## src/rtl/uart_rx_deser.sv

```systemverilog
// 8N1 UART receive deserializer: synchronizes the serial line, frames bytes LSB first,
// and hands them over through a single-entry valid/ready holding register.
`timescale 1ns/1ps
module uart_rx_deser #(
  parameter int CLK_FREQ = 50000000,
  parameter int BAUD     = 9600,
  parameter int BAUD_DIV = CLK_FREQ / BAUD,
  parameter int HALF_DIV = BAUD_DIV / 2
) (
  input  logic       clk,
  input  logic       rst_n,
  input  logic       rs232_rx,
  output logic [7:0] rx_data,
  output logic       rx_valid,
  input  logic       rx_ready,
  output logic       rx_busy,
  output logic       frame_err,
  output logic       rx_overrun
);

  localparam int CNT_W = (BAUD_DIV > 2) ? $clog2(BAUD_DIV) : 1;
  localparam logic [CNT_W-1:0] BAUD_RELOAD = CNT_W'(BAUD_DIV - 1);
  localparam logic [CNT_W-1:0] HALF_RELOAD = CNT_W'(HALF_DIV - 1);

  typedef enum logic [2:0] {
    ST_IDLE,
    ST_START,
    ST_DATA,
    ST_STOP,
    ST_BREAK
  } state_t;

  logic             sync1_reg;
  logic             sync2_reg;
  logic             rx_prev_reg;
  state_t           state_reg, state_next;
  logic [CNT_W-1:0] baud_cnt_reg, baud_cnt_next;
  logic [2:0]       bit_cnt_reg, bit_cnt_next;
  logic [7:0]       shift_reg, shift_next;
  logic [7:0]       data_reg, data_next;
  logic             valid_reg, valid_next;
  logic             ferr_reg, ferr_next;
  logic             ovr_reg, ovr_next;

  logic rx_s;
  logic rx_fall;
  logic baud_tick;
  logic sample_bit;
  logic deliver;
  logic handshake;

  assign rx_s      = sync2_reg;
  assign rx_fall   = rx_prev_reg & ~rx_s;
  assign baud_tick = (baud_cnt_reg == '0);
  assign handshake = valid_reg & rx_ready;

  // Line synchronizer idles high so reset never looks like a start edge.
  always_ff @(posedge clk or negedge rst_n) begin
    if (!rst_n) begin
      sync1_reg   <= 1'b1;
      sync2_reg   <= 1'b1;
      rx_prev_reg <= 1'b1;
    end else begin
      sync1_reg   <= rs232_rx;
      sync2_reg   <= sync1_reg;
      rx_prev_reg <= sync2_reg;
    end
  end

  always_ff @(posedge clk or negedge rst_n) begin
    if (!rst_n) begin
      state_reg    <= ST_IDLE;
      baud_cnt_reg <= '0;
      bit_cnt_reg  <= '0;
      shift_reg    <= '0;
      data_reg     <= '0;
      valid_reg    <= 1'b0;
      ferr_reg     <= 1'b0;
      ovr_reg      <= 1'b0;
    end else begin
      state_reg    <= state_next;
      baud_cnt_reg <= baud_cnt_next;
      bit_cnt_reg  <= bit_cnt_next;
      shift_reg    <= shift_next;
      data_reg     <= data_next;
      valid_reg    <= valid_next;
      ferr_reg     <= ferr_next;
      ovr_reg      <= ovr_next;
    end
  end

  always_comb begin
    state_next    = state_reg;
    baud_cnt_next = baud_tick ? baud_cnt_reg : baud_cnt_reg - 1'b1;
    bit_cnt_next  = bit_cnt_reg;
    sample_bit    = 1'b0;
    deliver       = 1'b0;
    ferr_next     = 1'b0;
    case (state_reg)
      ST_IDLE: begin
        if (rx_fall) begin
          bit_cnt_next  = '0;
          baud_cnt_next = HALF_RELOAD;
          state_next    = ST_START;
        end
      end
      ST_START: begin
        // A start bit that is gone by mid-bit was a glitch.
        if (baud_tick) begin
          if (!rx_s) begin
            baud_cnt_next = BAUD_RELOAD;
            state_next    = ST_DATA;
          end else begin
            state_next = ST_IDLE;
          end
        end
      end
      ST_DATA: begin
        if (baud_tick) begin
          sample_bit    = 1'b1;
          baud_cnt_next = BAUD_RELOAD;
          if (bit_cnt_reg == 3'd7) begin
            state_next = ST_STOP;
          end else begin
            bit_cnt_next = bit_cnt_reg + 3'd1;
          end
        end
      end
      ST_STOP: begin
        if (baud_tick) begin
          if (rx_s) begin
            deliver    = 1'b1;
            state_next = ST_IDLE;
          end else begin
            ferr_next  = 1'b1;
            state_next = ST_BREAK;
          end
        end
      end
      ST_BREAK: begin
        // Wait for the line to return high before hunting for a new start edge.
        if (rx_s) begin
          state_next = ST_IDLE;
        end
      end
      default: state_next = ST_IDLE;
    endcase
  end

  genvar gi;
  generate
    for (gi = 0; gi < 8; gi++) begin : g_shift
      assign shift_next[gi] = (sample_bit && (bit_cnt_reg == 3'(gi))) ? rx_s : shift_reg[gi];
    end
  endgenerate

  // A same-cycle handshake frees the holding register, so a new byte can land in it.
  always_comb begin
    data_next  = data_reg;
    valid_next = valid_reg;
    ovr_next   = 1'b0;
    if (deliver) begin
      if (!valid_reg || rx_ready) begin
        data_next  = shift_reg;
        valid_next = 1'b1;
      end else begin
        ovr_next = 1'b1;
      end
    end else if (handshake) begin
      valid_next = 1'b0;
    end
  end

  assign rx_data    = data_reg;
  assign rx_valid   = valid_reg;
  assign rx_busy    = (state_reg != ST_IDLE);
  assign frame_err  = ferr_reg;
  assign rx_overrun = ovr_reg;

endmodule

```

## config.mk

```make
export PLATFORM = ihp-sg13g2
export DESIGN_NAME = uart_rx_deser
export DESIGN_NICKNAME = d
export VERILOG_FILES = /design/src/rtl/uart_rx_deser.sv
export SDC_FILE = /design/constraint.sdc
export NUM_CORES = 1
export LEC_CHECK = 0
export BUFFER_PORTS_ARGS = -buffer_cell sg13g2_buf_4
export CAP_MARGIN = 30
export CELL_PAD_IN_SITES_DETAIL_PLACEMENT = 1
export CELL_PAD_IN_SITES_GLOBAL_PLACEMENT = 2
export CORE_MARGIN = 24
export CORE_UTILIZATION = 39
export CTS_BUF_LIST = sg13g2_buf_4
export DETAILED_ROUTE_END_ITERATION = 16
export GPL_TIMING_DRIVEN = 0
export PLACE_DENSITY_LB_ADDON = 0.1
export SYNTH_ARGS = -nofsm -noshare
export SYNTH_HDL_FRONTEND = slang
export SYNTH_SLANG_ARGS = --single-unit
export TNS_END_PERCENT = 10
```

## constraint.sdc

```tcl
create_clock -name clk -period 1.4 [get_ports clk]
set_clock_uncertainty 0.2 [all_clocks]
set_input_delay 0.07 -clock clk [delete_from_list [all_inputs] [get_ports clk]]
set_output_delay 0.07 -clock clk [all_outputs]
set_load 0.02 [all_outputs]
```

# Word-level counts from Yosys, hierarchy flattened

Cells that the tools add are included.

Add/subtract/negate cells: 2
Multiply operators: 0
Divide/modulo/power cells: 0
Order comparisons: 0
Eq/ne operators: 19
Shifts and indexed selects: 0
Muxes and demuxes: 32
Bitwise logic cells: 3
Reductions and logical operators: 20

Operators with widths:

| kind                                                                    | number |
|---|---|
| 13-bit 2-to-1 mux                                                       | 5 |
| 13-bit case mux with 3 select lines                                     | 1 |
| 3-bit 2-to-1 mux                                                        | 10 |
| 3-bit equality test, second input constant                              | 5 |
| 3-bit case mux with 5 select lines                                      | 1 |
| 2-bit inequality test, second input constant                            | 7 |
| 13-bit zero test                                                        | 1 |
| 1-bit 2-to-1 mux                                                        | 13 |
| 13-bit by 1-bit subtractor with 13-bit output, second input constant    | 1 |
| 3-bit by 2-bit equality test with 1-bit output, second input constant   | 4 |
| 1-bit logical AND                                                       | 8 |
| 3-bit by 1-bit equality test with 1-bit output, second input constant   | 2 |
| 3-bit zero test                                                         | 2 |
| 3-bit case mux with 2 select lines                                      | 1 |
| 6-bit AND reduction                                                     | 1 |
| 2-bit AND reduction                                                     | 2 |
| 4-bit AND reduction                                                     | 1 |
| 2-bit nonzero test                                                      | 2 |
| 3-bit by 1-bit adder with 3-bit output, second input constant           | 1 |
| 3-bit nonzero test                                                      | 1 |
| 1-bit AND                                                               | 2 |
| 2-bit 2-to-1 mux                                                        | 1 |
| 2-bit by 1-bit inequality test with 1-bit output, second input constant | 1 |
| 1-bit zero test                                                         | 1 |
| 2 further kinds                                                         | 2 |

Register bits after elaboration: 41
Bits in latches: 0
RAM bits: 0
ROM bits: 0
Input bits: 4
Output and inout port bits: 12
Logic and storage cells: 94
Memories: 0

# Logic depth before layout (Yosys ltp)

Gate-level depths: netlist of run 1.

Word-level depth: 5
Mapped depth: 6
Depth with buffers taken out: 4

# Least setup slack after synthesis of run 1

Ideal clock, no wire load.

Kind: reg-to-reg
From: reg baud_cnt_reg[0]
To: reg shift_reg[4]
Setup time: 0.118 ns
Data arrival time: 1.016 ns
Required time: 1.082 ns
Slack: 0.066 ns
Cell stages (with the launch flop): 7
Buffers on the path: 2
Clock period less this slack: 1.334 ns
Cell sequence: dfrbpq_1 nor4_2 and4_1 buf_8 buf_8 nand4_1 mux2_1

Cells in the longest elaborated chain, start to end: 4

Ends and longest elaborated chain:

| item                   | line | RTL |
|---|---|---|
| from (decl)            | 37   | `logic [CNT_W-1:0] baud_cnt_reg, baud_cnt_next;` |
| from (signal assigned) | 82   | `baud_cnt_reg <= baud_cnt_next;` |
| 13-bit zero test       | 54   | `assign baud_tick = (baud_cnt_reg == '0);` |
| 1-bit 2-to-1 mux       | 119  | `if (baud_tick) begin` |
| 1-bit 2-to-1 mux       | 99   | `case (state_reg)` |
| 1-bit logical AND      | 153  | `assign shift_next[gi] = (sample_bit && (bit_cnt_reg == 3'(gi))) ? rx_s : shift_reg[gi];` |
| to (signal assigned)   | 84   | `shift_reg <= shift_next;` |
| to (decl)              | 39   | `logic [7:0] shift_reg, shift_next;` |

No other way between the ends.
A chain may end at the register's enable or synchronous reset.

# Worst setup path after layout of run 1

From: reg baud_cnt_reg[1]
To: reg data_reg[7], in the netlist rx_data[7]

Cells in the longest elaborated chain, start to end: 4

Ends and longest elaborated chain:

| item                          | line | RTL |
|---|---|---|
| 13-bit zero test              | 54   |  |
| 1-bit 2-to-1 mux              | 130  | `if (baud_tick) begin` |
| 1-bit 2-to-1 mux              | 99   |  |
| 2-bit AND reduction (no line) | --   |  |
| to (signal assigned)          | 85   | `data_reg <= data_next;` |
| to (decl)                     | 40   | `logic [7:0] data_reg, data_next;` |

No other way between the ends.

==> impl_metrics.ini, run 1 <==
[detailed_routing]
wl_metal2_um = 3690
wl_metal3_um = 3040
drtPass1Iterations = 4
postRouteAntennaNets = 0
drt_wl_total_um = 6810
viasPerCell = 6.24
post_drt_wl_per_cell_um = 29.1
route.metal4.wl_um = 73
num_vias = 1461
route.detailed.drc = 0
drtIter0Drc = 99

[critical_path]
critPathLaunchType = register
crit_path_end_kind = register
crit_required_ns = 1.31
crit_type = reg2reg
arrival_ns = 1.33
path_max_fanout = 8

[die]
rows = 24
die_h_um = 142
die_x_um = 142
core_um2 = 8530
pin_count = 16
die_area_um2 = 20300
start_util_pct = 40.8
well_tap_count = 0

[yosys]
yosysTopAreaCell = dfrbpq_1
synth_cell_types = 27
syn_nets = 178
ys.flop_type = dfrbpq_1
synthTopCellsByCount = dfrbpq_1 (41), mux2_1 (17), nand3_1 (16)
ys_seq_elements = 41
synth.most_common_cell = dfrbpq_1
synth_area_leaders = dfrbpq_1 (58%), mux2_1 (8.9%), nand3_1 (4.2%)
syn_area_um2 = 3480
yosysTopAreaCellShare_pct = 57.7
syn-instance-count = 174
synth_area_per_cell_um2 = 20.0
yosysWarnings = 1
ys_seq_area_share_pct = 57.7

[timing]
max_freq_mhz = 704
final-setup-viol-count = 10
worstMarginPinSlew_ns = 0.248
whs_ns = 0.000230
min_period_ns = 1.42
rsz0062_at_grt = yes
setup_ws_ns = -0.0211
hold_violations = 0
finalMaxSlewViolations = 0
slew_headroom_pct = 90.1
fanout_violations = 0
finalCritPeriodShare_pct = 102

[hold_path]
hp-class = reg2reg

[run_status]
status = finished, violations left
violations = setup timing

[clock_tree]
cts_max_level = 3
cts.sinks = 41
clockBufferDepth = 2
root_buffer = buf_4
tritoncts = built
clk_pin_slew_ns = 0.04
cts_buffers = 9
clk_latency_ns = 0.24

[cells_and_area]
n_antenna_cell = 0
largest_reg_flops = 13
final_nets = 233
drive_above_1_share_pct = 23.9
area_growth_pct = 23.4

[grt]
grt_overflow = 0
grt_pass1_wl_um = 10700
grt_max_degree = 9
grt_use_total_pct = 4.92
grt_pass1_vias = 1639
antenna_found_initial = 0

[flow_run]
maxCapViolCount = 0

[placed_design]
portBuffers = 15
hpwl_um = 4690
place_ws_ns = -0.328
routabilityCongestion = 0.452

[power]
leakagePower_nw = 274
power.density_nw_per_um2 = 687
vdd_drop_max_mv = 6.15
through the flow:
step | instances | power (mW) | area (um^2) | utilization (%) | TNS (ns)
after floorplan | 174 | 2.22 | 3480 | - | 0
after global placement | 189 | 2.29 | 3700 | 43.3 | -2.96
after detailed placement | 201 | 2.34 | 3780 | 44.3 | -5.85
after CTS | 230 | 2.92 | 4180 | 49.0 | -0.0952
after global routing | 234 | 3.08 | 4290 | 50.3 | -1.42
final | 234 | 2.95 | 4290 | 50.3 | -0.104
report_power, final:
group | total (mW) | switching (mW) | internal, mW
clock | 0.539 | 0.288 | 0.251
combinational | 0.440 | 0.222 | 0.218
sequential | 1.97 | 0.123 | 1.85
total | 2.95 | 0.633 | 2.32
worst paths after layout:
kind	from	endpoint	slack (ns)	depth (start not counted)
max reg2reg	baud_cnt_reg[1]	rx_data[7]	-0.02	7
max in group asynchronous	rst_n	rx_data[5]	0.13	5
max	baud_cnt_reg[1]	rx_data[7]	-0.02	7
min in group asynchronous	rst_n	baud_cnt_reg[5]	0.37	3
min reg2reg	sync1_reg	rx_s	0.0002	0
min	sync1_reg	rx_s	0.0002	0
placed cells by master (no fill, tap or decap), types with 12 or more instances in the layout:
| cell | count |
|---|---|
| buf_1 | 17 |
| buf_4 | 29 |
| dfrbpq_1 | 34 |
| inv_1 | 12 |
| mux2_1 | 17 |
| nand3_1 | 16 |
| o21ai_1 | 15 |
area by class of cell:
cell class | count | area [um^2]
Sequential cell | 41 | 2020
Clock inverter | 7 | 38.1
Timing Repair Buffer | 44 | 581
Fill cell | 546 | 4240
Buffer | 6 | 96.2
Multi-Input combinational cell | 121 | 1390
Inverter | 6 | 34.5
Clock buffer | 9 | 131
critical path, cell delays in order, from the launching register on:
cell,delay (ns)
dfrbpq_2,0.19
nor4_2,0.20
and4_1,0.20
buf_8,0.09
buf_8,0.07
nand3_1,0.09
buf_8,0.12
mux2_1,0.14
routing by layer:
layer / global-route usage [%] / part of all wire [%] / vias to the layer above
Metal4: 0 / 1.1 / 0
Metal2: 12.3 / 54 / 683
Metal1: - / - / 765
Metal5: 0 / 0 / -
Metal3: 7.91 / 45 / 13
repair_timing:
| action | CTS | global route |
|---|---|---|
| pin swaps | 6 | 10 |
| gates resized for setup | 16 | 14 |
| hold buffers | 3 | 0 |
| hold endpoints to repair | 4 | 0 |
| setup endpoints to repair | 35 | 32 |
| setup buffers | 10 | 4 |
cells by family after synthesis:
| group | share of synthesized area [%] |
|---|---|
| and+or+nand+nor | 20.5 |
| AOI/OAI and AO/OA | 6.10 |
| buffers and inverters | 3.44 |
| xor gates and xnor gates | 3.34 |
| DFF | 57.7 |
| muxes | 8.87 |
No activity file was read; power rests on OpenSTA's default activity.
==> run 2: changes to the inputs <==
Settings changed: TNS_END_PERCENT 10 to not set.
==> run 2 against run 1 <==
Compared with the run above: the run still ends with setup timing unresolved; global-route usage about the same; cell area up 1.1%; flip-flop and latch count is the same; fmax shrank 0.13%; non-clock buffer count is 4 higher; largest power group unchanged.
==> impl_metrics.ini, run 2 (synthesis results as in run 1) <==
[timing]
hold_violations = 0
finalCritPeriodShare_pct = 102
setup_ws_ns = -0.0229
worstMarginPinSlew_ns = 0.248
final-setup-viol-count = 10
min_period_ns = 1.42
fanout_violations = 0
max_freq_mhz = 703
finalMaxSlewViolations = 0
slew_headroom_pct = 90.1
rsz0062_at_grt = yes

[clock_tree]
cts.sinks = 41
clk_pin_slew_ns = 0.05
cts_max_level = 3
root_buffer = buf_4
cts_buffers = 9
tritoncts = built
clk_latency_ns = 0.24
clockBufferDepth = 2

[run_status]
status = finished, violations left
violations = setup timing

[cells_and_area]
fin_util_pct = 50.8
final_common_cell = dfrbpq_1
n_antenna_cell = 0
multi_input_area_um2 = 1380
finalNonFillerCells = 238
drive_above_1_share_pct = 23.1
post-route-cell-area_um2 = 4340
final_nets = 237
area_growth_pct = 24.7
layout_common_cells = dfrbpq_1 (34), buf_4 (28), buf_1 (20), mux2_1 (17), nand3_1 (16)
largest_reg_flops = 13
regArea_um2 = 2020
nFillCells = 546

[grt]
grt_max_degree = 9
grt_use_total_pct = 4.97
antenna_found_initial = 0
grt_pass1_vias = 1645
grt_pass1_wl_um = 10800
grt_overflow = 0

[power]
power.density_nw_per_um2 = 684
leakagePower_nw = 272
vdd_drop_max_mv = 6.35
total_power_mw = 2.97

[detailed_routing]
route.metal4.wl_um = 105
viasPerCell = 6.24
post_drt_wl_per_cell_um = 29.1
route.detailed.drc = 0
wl_metal2_um = 3720
num_vias = 1485
drt_wl_total_um = 6920
drtPass1Iterations = 4
postRouteAntennaNets = 0
wl_metal3_um = 3090
drtIter0Drc = 81

[critical_path]
crit_start = baud_cnt_reg[10]
crit_required_ns = 1.31
path_max_fanout = 8
crit_path_end_kind = register
r2r_start = baud_cnt_reg[10]
crit_type = reg2reg
rrSetupSlack_ns = -0.02
arrival_ns = 1.33
critPathLaunchType = register

[die]
pin_count = 16
rows = 24
die_x_um = 142
die_area_um2 = 20300
start_util_pct = 40.8
die_h_um = 142
core_um2 = 8530
well_tap_count = 0

[hold_path]
hp-class = reg2reg
hp-start = sync1_reg

[placed_design]
dp_cells = 201
hpwl_um = 4690
dpl_cell_area_um2 = 3780
routabilityCongestion = 0.452
portBuffers = 15

[flow_run]
maxCapViolCount = 0
[run 2: cell count changes in the layout (fill, tap and decap cells not counted), sizes merged]
cell,before,now
buf,56,60
[run 2: layout make-up]
cell class	count	share of cell area (%)
Timing Repair Buffer	48	14.3
Inverter	6	0.795
Clock buffer	9	3.01
Clock inverter	7	0.878
Buffer	6	2.72
Multi-Input combinational cell	121	31.7
Sequential cell	41	46.6
[run 2: metrics by stage]
| stage | hold WS (ns) | setup WS (ns) | TNS, ns |
|---|---|---|---|
| floorplan | -0.0792 | 0.0658 | 0 |
| global placement | -0.0103 | -0.331 | -2.96 |
| detailed placement | -0.0124 | -0.328 | -5.85 |
| CTS | 0.00217 | -0.0220 | -0.138 |
| global route | 0.0100 | -0.101 | -1.76 |
| finish | 0.000254 | -0.0229 | -0.106 |
[run 2: worst paths after layout]
kind / end / cells after the start
max: rx_data[7] / 7
min: rx_s / 0
max reg2reg: rx_data[7] / 7
min reg2reg: rx_s / 0
max in group asynchronous: rx_data[5] / 5
min in group asynchronous: baud_cnt_reg[5] / 3
[run 2: report_power, final]
part           internal [mW]  total, mW  switching [mW]
Clock                  0.251      0.540           0.288
Sequential              1.85       1.97           0.126
Combinational          0.233      0.456           0.223
Total                   2.33       2.97           0.637
[run 2: repair_timing]
action | 4_1_cts | 5_1_grt
gates cloned | 0 | 0
hold buffers | 3 | 0
pin swaps | 7 | 9
resized for setup | 17 | 13
endpoints found under the setup margin | 35 | 32
setup buffers | 12 | 7
hold endpoints to repair | 4 | 0
[run 2: metal layers]
| layer | part of all wire [%] | global-route usage [%] |
|---|---|---|
| Metal2 | 54 | 12.4 |
| Metal3 | 45 | 7.95 |
| Metal4 | 1.5 | 0 |
| Metal5 | 0 | 0 |
[run 2: critical path, cell delays in order, from the launching register on]
cell      delay, ns
dfrbpq_1       0.23
nor3_2         0.14
and4_1         0.21
buf_8          0.09
buf_8          0.07
nand3_1        0.09
buf_8          0.12
mux2_1         0.14
==> run 3: changes to the inputs <==
Clock period 1.4 ns to 1.2 ns, I/O delays scaled along.
==> run 3 against run 2 <==
Compared with the run above: critical path depth rose by 1; setup slack worse by 0.23 ns; die area unchanged; first-iteration DRC count decreased by 1.2%; combinational power is 28% higher; the run still ends with setup timing unresolved; core utilization is 0.68 points higher; critical path type unchanged; register-to-register slack got worse by 0.23 ns; worst hold slack hardly changed; flip-flop and latch count unchanged; routed wire length increased by 3.7%; sequential share of layout area shrank 0.57 points.
==> impl_metrics.ini, run 3 (synthesis results as in run 1) <==
[timing]
fin_setup_tns_ns = -7.10
setup_ws_ns = -0.249
finalMaxSlewViolations = 0
finalCritPeriodShare_pct = 121
rsz0062_at_grt = yes
max_freq_mhz = 690
final-setup-viol-count = 38
slew_headroom_pct = 90.2
fanout_violations = 0
whs_ns = 0.000666
hold_violations = 0
worstMarginPinSlew_ns = 0.245
min_period_ns = 1.45

[grt]
antenna_found_initial = 0
grt_pass1_vias = 1673
grt_pass1_wl_um = 11300
grt_overflow = 0
grt_max_degree = 9
grt_use_total_pct = 5.22

[power]
p_int_mw = 2.75
switching_share_pct = 21.8
switchingPower_mw = 0.766
power.density_nw_per_um2 = 799
leakagePower_nw = 266
vdd_drop_max_mv = 7.35
seqPwrFrac_pct = 65.7
combinationalPowerShare_pct = 16.6
pwr-share-clk_pct = 17.7

[die]
pin_count = 16
die_x_um = 142
die_area_um2 = 20300
rows = 24
die_h_um = 142
core_um2 = 8530
well_tap_count = 0
start_util_pct = 40.8

[detailed_routing]
route.metal4.wl_um = 147
drtPass1Iterations = 4
wl_metal2_um = 3830
route.detailed.drc = 0
num_vias = 1496
viasPerCell = 6.13
post_drt_wl_per_cell_um = 29.4
drt_wl_total_um = 7180
wl_metal3_um = 3200
postRouteAntennaNets = 0
drtIter0Drc = 80

[run_status]
violations = setup timing
status = finished, violations left

[critical_path]
critPathLaunchType = register
crit_type = reg2reg
path_max_fanout = 8
arrival_ns = 1.35
crit_required_ns = 1.10
crit_path_end_kind = register

[flow_run]
maxCapViolCount = 0

[clock_tree]
cts.sinks = 41
clk_latency_ns = 0.23
tritoncts = built
clk_pin_slew_ns = 0.05
cts_max_level = 3
root_buffer = buf_4
cts_buffers = 9
clockBufferDepth = 2

[cells_and_area]
layout_common_cells = dfrbpq_1 (33), buf_4 (30), buf_1 (23), mux2_1 (17), nand3_1 (16)
fin_util_pct = 51.5
post-route-cell-area_um2 = 4400
largest_reg_flops = 13
n_antenna_cell = 0
final_common_cell = dfrbpq_1
final_nets = 243
drive_above_1_share_pct = 25.8
area_growth_pct = 26.4

[placed_design]
routabilityCongestion = 0.465
dpl_cell_area_um2 = 3820
portBuffers = 15
hpwl_um = 4850
place_ws_ns = -0.456

[hold_path]
hp-class = reg2reg
[run 3: cell types whose count changed in the layout (fill, tap and decap cells not counted), sizes merged]
| cell | change |
|---|---|
| buf | +6 |
[run 3: critical path: stages, from the launching register on]
cell	delay, ns
dfrbpq_2	0.19
nor4_2	0.21
and4_1	0.22
buf_8	0.09
buf_2	0.08
buf_8	0.08
buf_8	0.08
nand3_1	0.09
a21oi_1	0.08
[run 3: through the flow]
step | std cells | total power [mW]
2_1_floorplan | 174 | 2.60
3_3_place_gp | 189 | 2.69
3_5_place_dp | 201 | 2.74
4_1_cts | 238 | 3.45
5_1_grt | 244 | 3.67
6_report | 244 | 3.51
[run 3: final timing paths]
kind / depth (start not counted) / slack [ns] / end / startpoint
worst min-delay path: 0 / 0.0007 / rx_s / sync1_reg
worst max register to register: 8 / -0.25 / state_reg[1] / baud_cnt_reg[3]
min in group asynchronous: 3 / 0.11 / baud_cnt_reg[5] / rst_n
worst max-delay path: 8 / -0.25 / state_reg[1] / baud_cnt_reg[3]
worst min register to register: 0 / 0.0007 / rx_s / sync1_reg
max in group asynchronous: 4 / 0.33 / rx_data[1] / rst_n
[run 3: cell type report]
type	instances	area (um^2)
multi-input cells	121	1400
repair buffers	54	646
clock buffers	9	131
flip-flops and latches	41	2020
clock inverters	7	38.1
plain buffers	6	123
inverters	6	34.5
fillers	543	4140
[run 3: routing by layer]
| metal | share of wire, % | vias up | GRT usage [%] |
|---|---|---|---|
| Metal5 | 0 | - | 0 |
| Metal3 | 45 | 18 | 8.13 |
| Metal2 | 53 | 686 | 13.0 |
| Metal1 | - | 792 | - |
| Metal4 | 2.0 | 0 | 0.323 |
[run 3: what timing repair did]
item | 4_1_cts | 5_1_grt
hold buffers | 3 | 0
setup buffers | 21 | 6
pin swaps | 17 | 16
gates resized for setup | 24 | 6
setup endpoints to repair | 39 | 39
hold endpoints to repair | 6 | 0
[run 3: power groups by stage]
| stage | registers [mW] | clock network, mW | logic, mW |
|---|---|---|---|
| after floorplan | 2.28 | 0 | 0.322 |
| after global placement | 2.30 | 0 | 0.388 |
| after detailed placement | 2.32 | 0 | 0.423 |
| after CTS | 2.30 | 0.631 | 0.521 |
| after global routing | 2.33 | 0.698 | 0.646 |
| final | 2.31 | 0.621 | 0.583 |
